$ cat src/rtl/bp_pkg.sv
// ============================================================================
// Package : bp_pkg
// Shared types for the branch predictor and its resolve queue.
// Rev 1.0 : initial release
// ============================================================================
`default_nettype none

package bp_pkg;

  localparam int BP_PC_W = 10;

  typedef enum logic [1:0] {
    BRQ_FREE     = 2'd0,
    BRQ_PENDING  = 2'd1,
    BRQ_RESOLVED = 2'd2
  } brq_state_t;

  typedef struct packed {
    brq_state_t         state;
    logic [BP_PC_W-1:0] pc;
    logic               local_pred;
    logic               global_pred;
    logic               choice;
  } brq_entry_t;

endpackage

`default_nettype wire

$ cat src/rtl/brq_age_cmp.sv
// ============================================================================
// Module : brq_age_cmp
// Flags a tag that is occupied and strictly younger than a reference tag.
// Rev 1.0 : initial release
// ============================================================================
`default_nettype none

module brq_age_cmp #(
  parameter int TAG_W = 3
) (
  input  logic [TAG_W:0]   head,
  input  logic [TAG_W:0]   tail,
  input  logic [TAG_W-1:0] ref_tag,
  input  logic [TAG_W-1:0] tag,
  output logic             younger
);

  logic [TAG_W-1:0] w_tag_off;
  logic [TAG_W-1:0] w_ref_off;
  logic [TAG_W:0]   w_count;

  // Ages are distances from head; modulo arithmetic absorbs the wrap.
  assign w_tag_off = tag - head[TAG_W-1:0];
  assign w_ref_off = ref_tag - head[TAG_W-1:0];
  assign w_count   = tail - head;
  assign younger   = ({1'b0, w_tag_off} < w_count) && (w_tag_off > w_ref_off);

endmodule

`default_nettype wire

$ cat src/rtl/branch_resolve_queue.sv
// ============================================================================
// Module : branch_resolve_queue
// In-order branch resolution queue: mispredict flush and predictor training.
// Rev 1.0 : initial release
// ============================================================================
`default_nettype none

module branch_resolve_queue
  import bp_pkg::*;
#(
  parameter int PC_W  = BP_PC_W,
  parameter int DEPTH = 8,
  parameter int TAG_W = $clog2(DEPTH)
) (
  input  logic             clock,
  input  logic             reset,
  input  logic             alloc_valid,
  output logic             alloc_ready,
  input  logic [PC_W-1:0]  alloc_pc,
  input  logic             alloc_local_pred,
  input  logic             alloc_global_pred,
  input  logic             alloc_choice,
  output logic [TAG_W-1:0] alloc_tag,
  input  logic             res_valid,
  input  logic [TAG_W-1:0] res_tag,
  input  logic             res_taken,
  output logic             mispredict,
  output logic [TAG_W-1:0] mispredict_tag,
  output logic             upd_valid,
  output logic [PC_W-1:0]  upd_pc,
  output logic             upd_taken,
  output logic             upd_local_ok,
  output logic             upd_global_ok,
  output logic [TAG_W:0]   count
);

  brq_entry_t       r_entries [DEPTH];
  logic [DEPTH-1:0] r_taken;
  logic [TAG_W:0]   r_head;
  logic [TAG_W:0]   r_tail;

  logic             r_mispredict;
  logic [TAG_W-1:0] r_mispredict_tag;
  logic             r_upd_valid;
  logic [PC_W-1:0]  r_upd_pc;
  logic             r_upd_taken;
  logic             r_upd_local_ok;
  logic             r_upd_global_ok;

  logic [TAG_W-1:0] w_head_idx;
  logic [TAG_W-1:0] w_tail_idx;
  logic [TAG_W:0]   w_count;
  logic             w_full;
  logic             w_alloc;
  logic             w_res_hit;
  logic             w_final_pred;
  logic             w_mispredict;
  logic             w_retire;
  logic [TAG_W:0]   w_res_abs;
  logic [TAG_W:0]   w_new_tail;
  logic [DEPTH-1:0] w_younger;

  assign w_head_idx   = r_head[TAG_W-1:0];
  assign w_tail_idx   = r_tail[TAG_W-1:0];
  assign w_count      = r_tail - r_head;
  assign w_full       = (w_head_idx == w_tail_idx) && (r_head[TAG_W] != r_tail[TAG_W]);
  assign w_alloc      = alloc_valid && !w_full;
  assign w_res_hit    = res_valid && (r_entries[res_tag].state == BRQ_PENDING);
  assign w_final_pred = r_entries[res_tag].choice ? r_entries[res_tag].global_pred
                                                  : r_entries[res_tag].local_pred;
  assign w_mispredict = w_res_hit && (w_final_pred != res_taken);
  assign w_retire     = (r_entries[w_head_idx].state == BRQ_RESOLVED);

  // A tag below the head index lives on the next lap, so its wrap bit is flipped.
  assign w_res_abs  = (res_tag >= w_head_idx) ? {r_head[TAG_W], res_tag}
                                              : {~r_head[TAG_W], res_tag};
  assign w_new_tail = w_res_abs + 1'b1;

  generate
    for (genvar i = 0; i < DEPTH; i++) begin : g_age
      brq_age_cmp #(
        .TAG_W(TAG_W)
      ) u_age_cmp (
        .head   (r_head),
        .tail   (r_tail),
        .ref_tag(res_tag),
        .tag    (TAG_W'(i)),
        .younger(w_younger[i])
      );
    end
  endgenerate

  always_ff @(posedge clock) begin
    if (reset) begin
      for (int i = 0; i < DEPTH; i++) begin
        r_entries[i].state       <= BRQ_FREE;
        r_entries[i].pc          <= '0;
        r_entries[i].local_pred  <= 1'b0;
        r_entries[i].global_pred <= 1'b0;
        r_entries[i].choice      <= 1'b0;
      end
      r_taken <= '0;
      r_head  <= '0;
      r_tail  <= '0;
    end else begin
      if (w_retire) begin
        r_entries[w_head_idx].state <= BRQ_FREE;
        r_head                      <= r_head + 1'b1;
      end
      if (w_res_hit) begin
        r_entries[res_tag].state <= BRQ_RESOLVED;
        r_taken[res_tag]         <= res_taken;
      end
      // A same-edge alloc is on the wrong path once a mispredict fires.
      if (w_mispredict) begin
        for (int i = 0; i < DEPTH; i++) begin
          if (w_younger[i]) begin
            r_entries[i].state <= BRQ_FREE;
          end
        end
        r_tail <= w_new_tail;
      end else if (w_alloc) begin
        r_entries[w_tail_idx].state       <= BRQ_PENDING;
        r_entries[w_tail_idx].pc          <= alloc_pc;
        r_entries[w_tail_idx].local_pred  <= alloc_local_pred;
        r_entries[w_tail_idx].global_pred <= alloc_global_pred;
        r_entries[w_tail_idx].choice      <= alloc_choice;
        r_tail                            <= r_tail + 1'b1;
      end
    end
  end

  always_ff @(posedge clock) begin
    if (reset) begin
      r_mispredict     <= 1'b0;
      r_mispredict_tag <= '0;
      r_upd_valid      <= 1'b0;
      r_upd_pc         <= '0;
      r_upd_taken      <= 1'b0;
      r_upd_local_ok   <= 1'b0;
      r_upd_global_ok  <= 1'b0;
    end else begin
      r_mispredict <= w_mispredict;
      r_upd_valid  <= w_retire;
      if (w_mispredict) begin
        r_mispredict_tag <= res_tag;
      end
      if (w_retire) begin
        r_upd_pc        <= r_entries[w_head_idx].pc;
        r_upd_taken     <= r_taken[w_head_idx];
        r_upd_local_ok  <= (r_entries[w_head_idx].local_pred == r_taken[w_head_idx]);
        r_upd_global_ok <= (r_entries[w_head_idx].global_pred == r_taken[w_head_idx]);
      end
    end
  end

  assign alloc_ready    = !w_full;
  assign alloc_tag      = w_tail_idx;
  assign count          = w_count;
  assign mispredict     = r_mispredict;
  assign mispredict_tag = r_mispredict_tag;
  assign upd_valid      = r_upd_valid;
  assign upd_pc         = r_upd_pc;
  assign upd_taken      = r_upd_taken;
  assign upd_local_ok   = r_upd_local_ok;
  assign upd_global_ok  = r_upd_global_ok;

endmodule

`default_nettype wire

$ cat config.mk
export PLATFORM = asap7
export DESIGN_NAME = branch_resolve_queue
export DESIGN_NICKNAME = d
export VERILOG_FILES = /design/src/rtl/bp_pkg.sv /design/src/rtl/brq_age_cmp.sv /design/src/rtl/branch_resolve_queue.sv
export SDC_FILE = /design/constraint.sdc
export NUM_CORES = 1
export LEC_CHECK = 0
export BUFFER_PORTS_ARGS = -buffer_cell BUFx2_ASAP7_75t_R
export CAP_MARGIN = 25
export CELL_PAD_IN_SITES_DETAIL_PLACEMENT = 2
export CELL_PAD_IN_SITES_GLOBAL_PLACEMENT = 2
export CORE_UTILIZATION = 40
export CORNER = BC
export CTS_BUF_LIST = BUFx8_ASAP7_75t_R
export DETAILED_ROUTE_END_ITERATION = 7
export PLACE_DENSITY_LB_ADDON = 0.25
export SLEW_MARGIN = 0
export SYNTH_ARGS = -nofsm -noshare
export SYNTH_HDL_FRONTEND = slang
export SYNTH_SLANG_ARGS = --single-unit
$ cat constraint.sdc
# times in ps, capacitances in fF
create_clock -name clock -period 360 [get_ports clock]
set_input_delay 36 -clock clock [delete_from_list [all_inputs] [get_ports clock]]
set_output_delay 36 -clock clock [all_outputs]
set_load 10 [all_outputs]
# Word-level counts from Yosys, hierarchy flattened
# Memory sizes are Yosys's and may differ from the RTL's. A register that Yosys moved wholly into a read port is not among the register bits.
# Cells that the tools add are included.
[word_totals]
mem_count = 1
ff_bits = 34
latchBits = 0
mem_bits_ro = 0
in_bits = 21
output_inout_bits = 26
word_cells = 156
ram_bits = 120
[memory_table]
columns = ["memory", "words", "word_bits", "read_ports", "rd_ports_with_merged_regs", "write_ports", "line", "source"]
rows = [
  ["r_entries", 8, 15, 2, 1, 10, "branch_resolve_queue.sv:37", "brq_entry_t r_entries [DEPTH];"],
]
[classes]
n_mux = 66
magnitude_cmp = 20
n_addsub = 13
bitwise_logic = 21
shifts = 0
multipliers = 0
n_reduce_logical = 16
n_eq_ne = 9
n_div = 0
[ops]
columns = ["operator", "n"]
rows = [
  ["$mux 1", 47],
  ["$lt 3x4->1", 8],
  ["$gt 3x3->1", 8],
  ["$mux 2", 9],
  ["$mux 15", 1],
  ["$reduce_or 15->1", 1],
  ["$logic_and 1x1->1", 13],
  ["$add 4x1->4 const B", 3],
  ["$mux 4", 3],
  ["$sub 3x3->3 const A", 4],
  ["$eq 3x3->1", 3],
  ["$mux 3", 3],
  ["$bwmux 8", 1],
  ["$lt 3x4->1 const B", 2],
  ["$or 1x1->1", 8],
  ["$and 1x1->1", 6],
  ["$sub 1x3->3 const A", 2],
  ["$sub 2x3->3 const A", 2],
  ["$not 1->1", 5],
  ["$sub 4x4->4", 1],
  ["$bmux 1 s3", 1],
  ["$demux 1 s3", 1],
  ["$ge 3x1->1 const B", 1],
  ["$ge 3x3->1", 1],
  ["8 further kinds", 11],
]

# Longest topological paths before layout
# Gate-level depths: netlist of the first run.
[depth]
word_depth = 11
mapped_depth = 14
mapped_depth_nobuf = 11

# Modules after synthesis
# Synthesis of the first run repeated with hierarchy kept, for this count alone.
[unflattened]
hier_cells = 1264
hier_area_um2 = 154.548
[by_module_without_submodules]
columns = ["mod", "seq_area_each_um2", "instances", "cells_per_inst", "area_each_um2"]
rows = [
  ["branch_resolve_queue", 45.781, 1, 997, 123.361],
  ["brq_age_cmp (g_age[0].u_age_cmp ...)", 0.000, 7, 33, 3.878],
  ["brq_age_cmp (g_age[7].u_age_cmp)", 0.000, 1, 36, 4.039],
]

# Least setup slack after synthesis of the first run
# Ideal clock, no wire load.
[synth_timing]
path_kind = "input -> register"
from = "input port res_tag[0]"
to = "memory r_entries[4][14] (netlist name)"
t_arrival_ps = 311.4
setup_time_ps = 10.9
setup_slack_ps = 37.6
required_ps = 349.1
n_path_buf = 3
path_stages = 14
cell_sequence = "BUFx6f BUFx3 BUFx2 OR2x2 INVx1 FAx1 OA21x2 OA21x2 OR2x2 AO221x1 OR5x1 NAND2x1 OA21x2 NOR2x1"
[synth_lines]
columns = ["element", "line", "source"]
rows = [
  ["from (decl)", "branch_resolve_queue.sv:25", "input logic [TAG_W-1:0] res_tag,"],
  ["to (decl)", "branch_resolve_queue.sv:37", ""],
]

==> summary.txt, run 1 <==
Final net count: 1069
Fin crit share: 92.9%
Initial Util: 40.8%
DR WL/cell: 2.65 um
Core ar.: 322 um^2
R2R Path Start: r_entries[1][0]
Hold Startpoint: alloc_pc[5]
Max rail drop VDD: 0.00318 V
GRT Total Usage: 9.57%
WHS Path Cells: 2
Async set-or-reset flop fraction in the synthesized netlist: 0%
Layout cell share with drive strength beyond 1: 36.5%
IO Count: 47
Worst EP required: 406 ps
Area leader, netlist: DFFHQNx1
DIE HEIGHT: 20.1 um
Post-DRT Antenna Nets: 0
Post-CTS sizing: 0
Register-to-Register Path Depth: 11
CTS Buf Count: 17
Clk slew on worst S/H paths: 16 ps
CP bufs+invs: 1
H-Tree Depth: 4
Slew margin rel.: -27.5%
Stages on the worst setup path: 11
Hold_ws: 8.25 ps
Most frequent CP cell: OA211x2
Cell variety after synth: 39
Die width: 20.1 um
Ys Warns: 1
Total power: 1.50 mW
RePlAce Congestion: 0.570
Hold Buf Count CTS: 0
Endpoint, Worst Hold: r_entries[7][8]
Count leader, synth: DFFHQNx1
Post-synth top cells: DFFHQNx1 (157), INVx1 (107), NAND2x1 (81), OA21x2 (80), OA211x2 (75)
Slowest cell on crit path: DFFHQNx1
Final wirelength: 3160 um
FP Rows: 66
Syn avg cell area: 0.130 um^2
Maxcap violations: 0
Area delta synth->final: 7.08%
Final-report hold violation count: 0
# Post-CTS Setup Buffers: 0
Worst-margin pin slew: 408 ps
Crit path kind: register to register
Worst hold-check path type: primary input to register
Critical R2R Capture: r_entries[2][12]
Startpoint Class: register
Cells after Synth: 1016
RSZ-0062 raised after global routing: false
Setup crit end kind: register
Pleak: 95.6 nW
Crit-path max FO: 16
Status: finished with violations
Clk_skew: 3.89 ps
Worst skew pair latency: 51 ps
Global-route wire length before repair: 4870 um
Final HPWL from detailed placement: 2270 um
Power Dens Cells: 10700 mW/mm^2
Pin count of the biggest net entering global routing: 91
Tmin final: 335 ps
Final setup vio count: 0
Top cells by area, synth: DFFHQNx1 (35%), OA211x2 (6.6%), NOR3x1 (6.5%)
Root Driver: BUFx8
Violated checks: slew limit
CTS Buffer Depth: 2
CTS tree: done
Max Freq: 2990 MHz
DRT iter0 DRCs: 239
Fillcell total: 1995
# port buffers: 46
Setup TNS: 0 ps
Crit-path cells: NAND2x1 -> OA211x2 -> OR3x1 -> OA211x2 -> AO32x1 -> XOR2x2 -> OR2x2 -> AND5x1 -> BUFx6f -> NOR3x1 -> AO21x2
Drc violations: 0
Part of the Yosys area used for sequential elements: 34.8%
Yosys top cell area share: 34.8%
Most common flop cell mapped by yosys: DFFHQNx1
CP peak stage delay: 44 ps
Antenna cells: 0
Via density: 7.83
Critical path's top delay family: simple AND/OR/NAND/NOR gates
FF+latch count, synth: 157
Global route total overflow: 0
Via count: 9312
Sinks on the clock net: 157
Post-Syn Nets: 1041
Pins Over Slew Limit: 50
WP data arrival: 380 ps
Die area: 406 um^2
Slack of the worst reg-to-reg path: 25 ps
Mapped Area: 132 um^2
DRT Pass-1 Iters: 4
Number of global-route vias before repair: 8803
placed cells by master, fill, tap and decap left out, types with 3 or more instances in the layout:
cell type and n:
AO21x2 20, AND2x2 31, XNOR2x2 14, OA222x2 3
INVx5 3, AND5x1 5, BUFx8 21, OR5x1 6
FAx1 4, AND3x1 43, AOI211x1 4, OA21x2 80
AO31x2 3, DFFHQNx1 156, BUFx2 45, OAI21x1 67
NOR3x1 53, NAND2x1 81, OR4x1 6, OR3x1 46
OR2x2 7, NOR2x1 12, BUFx6f 15, OAI22x1 3
OA211x2 75, BUFx3 38, AO32x1 5, MAJx2 9
AOI21x1 6, AO221x1 6, INVx1 108, AO21x1 55
XOR2x2 9
per-stage QoR:
stage               utilization (%)  setup WS, ps  std cells  instance area, um^2
global placement               42.2          6.26       1157                  136
floorplan                         -          37.6       1016                  132
detailed placement             42.2          1.90       1157                  136
CTS                            43.7          32.6       1189                  141
finish                         43.7          25.4       1189                  141
global route                   43.7          21.9       1189                  141
state kept, by name, summed over array words and instances, names as in the netlist, named ones only:
name            count
upd_local_ok        1
upd_pc             10
r_taken             8
mispredict_tag      3
r_entries         120
upd_global_ok       1
r_tail              4
r_head              4
upd_valid           1
mispredict          1
upd_taken           1
logic make-up (layout without fill, tap and decap cells):
logic type      count (synthesis)  count (layout)  share of synthesized area, %
compound gates                331             331                          28.0
xor+xnor                       23              23                          2.80
flops                         157             157                          34.8
simple gates                  295             295                          23.1
buf+inv                       197             238                          9.87
fa+ha+maj                      13              13                          1.52
metal layers:
layer / share of wire, % / wire, um / GRT usage [%]
M2: 47 / 1500 / 25.1
M7: 0 / 0 / 0
M4: 5.4 / 171 / 1.83
M6: 0 / 0 / 0
M3: 46 / 1440 / 17.9
M5: 1.4 / 43 / 1.84
final cells by class:
cell class	instances	area (um^2)	area share [%]
timing repair buffer	98	8.79	6.24
inverter	108	4.74	3.36
tap	132	3.85	2.73
clock buffer	21	3.67	2.61
clock inverter	11	1.24	0.879
sequential	157	45.8	32.5
multi-input combinational	662	72.8	51.7
power breakdown:
part	leakage, nW	total [mW]	internal [mW]	switching, mW
registers	25.9	0.715	0.694	0.0211
logic	65.8	0.226	0.100	0.126
clock network	3.98	0.560	0.283	0.276
total	95.6	1.50	1.08	0.424
how the worst max path moves through the flow:
stage,slack (ps),endpoint,startpoint
2_1_floorplan,38,r_entries[4][14],res_tag[0]
3_3_place_gp,6,r_entries[6][9],res_tag[0]
3_5_place_dp,2,r_entries[6][9],res_tag[0]
4_1_cts,33,r_entries[6][12],r_entries[1][0]
5_1_grt,22,r_entries[2][12],r_entries[1][0]
6_report,25,r_entries[2][12],r_entries[1][0]
worst reg2reg max path: stages (launching register included):
cell	delay, ps
DFFHQNx1	44
NAND2x1	8
OA211x2	28
OR3x1	25
OA211x2	28
AO32x1	25
XOR2x2	34
OR2x2	25
AND5x1	42
BUFx6f	24
NOR3x1	23
AO21x2	26
Power figures use the tool's default switching activity.
==> inputs of run 2 (changes only) <==
--- a/config.mk
+++ b/config.mk
@@ -9,6 +9,7 @@
 export CAP_MARGIN = 25
 export CELL_PAD_IN_SITES_DETAIL_PLACEMENT = 2
 export CELL_PAD_IN_SITES_GLOBAL_PLACEMENT = 2
+export CORE_ASPECT_RATIO = 1.4
 export CORE_UTILIZATION = 40
 export CORNER = BC
 export CTS_BUF_LIST = BUFx8_ASAP7_75t_R
==> run 2 against run 1 <==
Wire length increased by 6.4%. Sequential power about the same. Critical endpoint unchanged. Register-to-register slack improved by 3 ps. Worst setup slack improved by 3.3 ps. Largest power group unchanged. Combinational power about the same. Count of clock-buffer cells in the layout decreased by 3. Via count decreased by 1.0%. Fmax increased by 1.0%. The run now ends clean. Hold slack improved by 0.74 ps. First-iteration DRC count decreased by 24%. Largest cell class unchanged.
==> summary.txt, run 2 (synthesis gave the netlist of run 1 again) <==
Internal Power: 1.05 mW (-2.7%)
Die area: 407 um^2 (+0.25%)
Drc violations: 0 (unchanged)
Maxcap violations: 0 (unchanged)
# Post-CTS Setup Buffers: 0 (unchanged)
Endpoint, Worst Hold: mispredict_tag[1]
CTS Buf Count: 17 (unchanged)
Commonest cells after routing, fill and taps aside: DFFHQNx1 (156), INVx1 (107), NAND2x1 (81)
DRT iter0 DRCs: 181 (-24%)
Status: finished clean
Via count: 9215 (-1.0%)
RePlAce Congestion: 0.578 (+1.5%)
Clk_skew: 4.12 ps (+0.226 ps)
Tmin final: 331 ps (-3.31 ps)
GRT Total Usage: 10.2% (+0.61 points)
WP data arrival: 377 ps (-3 ps)
Share of total power in combinational logic: 15.3% (+0.2 points)
Root Driver: BUFx8
# port buffers: 46 (unchanged)
FP Rows: 79 (+20%)
Fin crit share: 92.0% (-0.92 points)
Reg power frac: 48.2% (+0.6 points)
Slack of the worst reg-to-reg path: 29 ps (+3 ps)
Layout cell share with drive strength beyond 1: 36.7% (+0.21 points)
Pin count of the biggest net entering global routing: 77 (-15%)
Fillcell total: 2033 (+1.9%)
Final net count: 1071 (+0.19%)
H-Tree Depth: 4 (unchanged)
Antenna cells: 0 (unchanged)
R2R Path Start: r_entries[3][0]
CTS Buffer Depth: 2 (unchanged)
CTS tree: done
Startpoint Class: register
Number of global-route vias before repair: 8913 (+1.2%)
Worst skew pair latency: 50 ps (about the same)
Final HPWL from detailed placement: 2470 um (+8.9%)
Max Freq: 3020 MHz (+1.0%)
Worst-margin pin slew: 158 ps (-250 ps)
Pins Over Slew Limit: 0 (-100%)
DRT Pass-1 Iters: 4 (unchanged)
Crit path kind: register to register
Hold Startpoint: res_tag[1]
WHS Path Cells: 2 (unchanged)
IO Count: 47 (unchanged)
Hold_ws: 8.99 ps (+0.741 ps)
RSZ-0062 raised after global routing: false
Setup crit end kind: register
Largest register FFs: 120 (unchanged)
Fin util: 43.5% (-0.22 points)
Max rail drop VDD: 0.00363 V (+14%)
Critical R2R Capture: r_entries[2][12]
Worst EP required: 406 ps (about the same)
Via density: 7.57 (-3.3%)
Most common cell after layout, fill and taps aside: DFFHQNx1
Slew margin rel.: 50.7% (+78 points)
Crit-path max FO: 23 (+7)
DIE HEIGHT: 23.5 um (+17%)
Area delta synth->final: 7.72%
Sinks on the clock net: 157 (unchanged)
Register-to-Register Path Depth: 11 (unchanged)
Setup TNS: 0 ps (unchanged)
Global route total overflow: 0 (unchanged)
Pleak: 95.3 nW (-0.33%)
Critical path startpoint: r_entries[3][0]
Post-DRT Antenna Nets: 0 (unchanged)
Post-CTS sizing: 0 (unchanged)
Worst hold-check path type: primary input to register
Power Dens Cells: 10500 mW/mm^2 (-1.6%)
Hold Buf Count CTS: 0 (unchanged)
Clk slew on worst S/H paths: 14 ps (-2 ps)
Clock network fraction of design power: 36.5% (-0.8 points)
Core ar.: 326 um^2 (+1.1%)
Initial Util: 40.4% (-0.45 points)
Global-route wire length before repair: 5110 um (+4.8%)
Final setup vio count: 0 (unchanged)
Final-report hold violation count: 0 (unchanged)
Sw frac: 29.5% (+1.3 points)
DR WL/cell: 2.76 um (+4.0%)
Die width: 17.3 um (-14%)
Final wirelength: 3360 um (+6.4%)
Switching power: 438 uW (+3.5%)
Largest reg by FF count: r_entries
## run 2: changes by cell type in the layout (fill, tap and decap cells not counted), sizes merged
cell / before / now
INV: 118 / 120
BUF: 119 / 118
CKINVDC: 1 / 2
## run 2: per-layer routing
metal	track usage [%]	up-vias	part of all wire (%)	wire [um]
M2	20.3	5318	37	1240
M5	2.12	0	1.6	54
M1	-	3566	-	-
M3	24.5	292	58	1940
M7	0	-	0	0
M6	0	0	0	0
M4	1.67	39	3.5	117
## run 2: worst max-delay path, cell delays in order (launching register included)
cell and delay [ps]:
DFFHQNx1 44, NAND2x1 8, OA211x2 28, OR3x1 25, OA211x2 28, AO32x1 24
XOR2x2 33, OR2x2 22, AND5x1 35, BUFx6f 21, NOR3x1 21, AO21x2 22
## run 2: worst max path at each step
stage	cells after the start	endpoint
floorplan	14	r_entries[4][14]
global placement	12	r_entries[1][14]
detailed placement	12	r_entries[1][14]
CTS	7	count[3]
global route	7	count[3]
finish	11	r_entries[2][12]
## run 2: through the flow
stage / power [mW] / instances / setup WS [ps] / area (um^2)
2_1_floorplan: 0.929 / 1016 / 37.6 / 132
3_3_place_gp: 0.963 / 1184 / 11.5 / 137
3_5_place_dp: 0.966 / 1184 / 7.58 / 137
4_1_cts: 1.50 / 1216 / 29.4 / 141
5_1_grt: 1.53 / 1217 / 20.4 / 142
6_report: 1.49 / 1217 / 28.7 / 142
## run 2: layout make-up
class	count	area [um^2]	share of cell area, %
multi-input combinational	662	72.8	51.4
tap	158	4.61	3.25
clock buffer	18	3.15	2.22
sequential	157	45.8	32.3
inverter	108	4.74	3.34
timing repair buffer	100	8.85	6.24
clock inverter	14	1.79	1.26
## run 2: power groups by stage
stage          Combinational [mW]  Sequential [mW]  Clock, mW
2_1_floorplan               0.195            0.734          0
3_3_place_gp                0.225            0.738          0
3_5_place_dp                0.227            0.739          0
4_1_cts                     0.227            0.716      0.551
5_1_grt                     0.237            0.717      0.573
6_report                    0.228            0.716      0.542
==> inputs of run 3 (changes only) <==
--- a/config.mk
+++ b/config.mk
@@ -14,7 +14,10 @@
 export CORNER = BC
 export CTS_BUF_LIST = BUFx8_ASAP7_75t_R
 export DETAILED_ROUTE_END_ITERATION = 7
+export MAX_ROUTING_LAYER = M5
 export PLACE_DENSITY_LB_ADDON = 0.25
+export RECOVER_POWER = 50
+export SKIP_LAST_GASP = 1
 export SLEW_MARGIN = 0
 export SYNTH_ARGS = -nofsm -noshare
 export SYNTH_HDL_FRONTEND = slang
==> run 3 against run 2 <==
Hold slack got worse by 1.9 ps. Highest routed layer unchanged. Largest power group unchanged. Fmax decreased by 0.18%. Die area stayed put. Sequential power barely moved. Critical endpoint is now r_entries[5][5]. Final area decreased by 0.63%. Sequential share of layout area is 0.20 points higher.
==> summary.txt, run 3 (synthesis gave the netlist of run 1 again) <==
Status: finished clean
Fin cells: 1216 (-0.082%)
WP data arrival: 374 ps (-4 ps)
Startpoint Class: register
Layout cell share with drive strength beyond 1: 36.5% (-0.25 points)
Crit-path max FO: 18 (-22%)
CTS Buffer Depth: 2 (unchanged)
Power Dens Cells: 10600 mW/mm^2 (+1.0%)
Drc violations: 0 (unchanged)
DIE HEIGHT: 23.5 um (unchanged)
DRT iter0 DRCs: 164 (-9.4%)
RSZ-0062 raised after global routing: false
IO Count: 47 (unchanged)
# Post-CTS Setup Buffers: 0 (unchanged)
Final setup vio count: 0 (unchanged)
CTS Buf Count: 17 (unchanged)
Worst hold-check path type: primary input to register
Final HPWL from detailed placement: 2470 um (-0.30%)
Max Freq: 3010 MHz (-0.18%)
Die area: 407 um^2 (unchanged)
Die width: 17.3 um (unchanged)
DR WL/cell: 2.75 um (-0.42%)
Sinks on the clock net: 157 (unchanged)
Root Driver: BUFx8
Pins Over Slew Limit: 0 (unchanged)
Final wirelength: 3340 um (-0.51%)
Max rail drop VDD: 0.00388 V (+6.8%)
DRT Pass-1 Iters: 4 (unchanged)
Worst-margin pin slew: 299 ps (+141 ps)
RePlAce Congestion: 0.638 (+10%)
Setup TNS: 0 ps (unchanged)
Setup crit end kind: register
Fin crit share: 92.2% (+0.17 points)
Most common cell after layout, fill and taps aside: DFFHQNx1
Initial Util: 40.4% (unchanged)
Design Area, Final: 141 um^2 (-0.63%)
Tmin final: 332 ps (+0.597 ps)
GRT Total Usage: 13.0% (+2.8 points)
Pin count of the biggest net entering global routing: 77 (unchanged)
Via count: 9129 (-0.93%)
Largest reg by FF count: r_entries
Number of global-route vias before repair: 8872 (-0.46%)
Hold Buf Count CTS: 0 (unchanged)
Post-DRT Antenna Nets: 0 (unchanged)
CTS tree: done
Global route total overflow: 0 (unchanged)
Worst skew pair latency: 53 ps (+3 ps)
Pleak: 94.0 nW (-1.4%)
Core ar.: 326 um^2 (unchanged)
Fillcell total: 2107 (+3.6%)
Via density: 7.51 (-0.85%)
H-Tree Depth: 4 (unchanged)
FP Rows: 79 (unchanged)
Commonest cells after routing, fill and taps aside: DFFHQNx1 (156), INVx1 (108), NAND2x1 (81)
Cells after DPL: 1184 (unchanged)
Maxcap violations: 0 (unchanged)
Post-CTS sizing: 0 (unchanged)
Clk_skew: 5.53 ps (+1.41 ps)
# port buffers: 46 (unchanged)
Slew margin rel.: 6.55% (-44 points)
Worst EP required: 402 ps (-4 ps)
Largest register FFs: 120 (unchanged)
Antenna cells: 0 (unchanged)
Clk slew on worst S/H paths: 14 ps (about the same)
Final-report hold violation count: 0 (unchanged)
DP Area: 137 um^2 (+0.17%)
Area delta synth->final: 7.05%
Final net count: 1070 (-0.093%)
Crit path kind: register to register
Global-route wire length before repair: 5040 um (-1.4%)
-- run 3: routing by layer --
metal | global-route usage, % | wire length, um | part of all wire, % | vias to the layer above
M1 | - | - | - | 3564
M2 | 20.0 | 1270 | 38 | 5299
M3 | 23.9 | 1910 | 57 | 220
M4 | 1.31 | 90 | 2.7 | 46
M5 | 2.59 | 69 | 2.1 | 0
M6 | - | 0 | 0 | 0
M7 | - | 0 | 0 | -
-- run 3: worst paths after layout --
kind / depth (start not counted) / slack [ps] / to / from
worst min register to register: 1 / 35 / r_entries[0][13] / r_entries[0][13]
worst max-delay path: 11 / 28 / r_entries[5][5] / r_entries[1][0]
worst max register to register: 11 / 28 / r_entries[5][5] / r_entries[1][0]
worst min-delay path: 2 / 7 / r_entries[0][6] / alloc_pc[3]
-- run 3: cell type report --
class                   instances  area [um^2]  area share [%]
clock buffers                  22         3.85            2.73
clock inverters                10        0.758           0.538
inverters                     108         4.74            3.36
multi-input cells             662         72.8            51.7
flip-flops and latches        157         45.8            32.5
well taps                     158         4.61            3.27
repair buffers                 99         8.35            5.93
-- run 3: through the flow --
step,worst slack [ps],util [%],hold slack (ps),total power [mW]
finish,28.1,43.2,7.07,1.49
detailed placement,11.4,42.0,35.1,0.967
floorplan,37.6,-,34.0,0.929
global placement,12.7,41.9,34.7,0.963
global route,13.3,43.2,4.21,1.53
CTS,34.8,43.4,6.80,1.50
-- run 3: where the power goes --
part	total (mW)	internal, mW	switching, mW
logic	0.227	0.0995	0.127
clock network	0.548	0.289	0.259
registers	0.717	0.694	0.0223
-- run 3: worst max-delay path: stages, from the launching register on --
cell and delay, ps:
DFFHQNx1 44, NAND2x1 8, OA211x2 28, OR3x1 25, OA211x2 27, AO32x1 23, XOR2x2 31, NOR2x1 19
OR5x1 39, BUFx2 39, OAI21x1 13, OA21x2 19
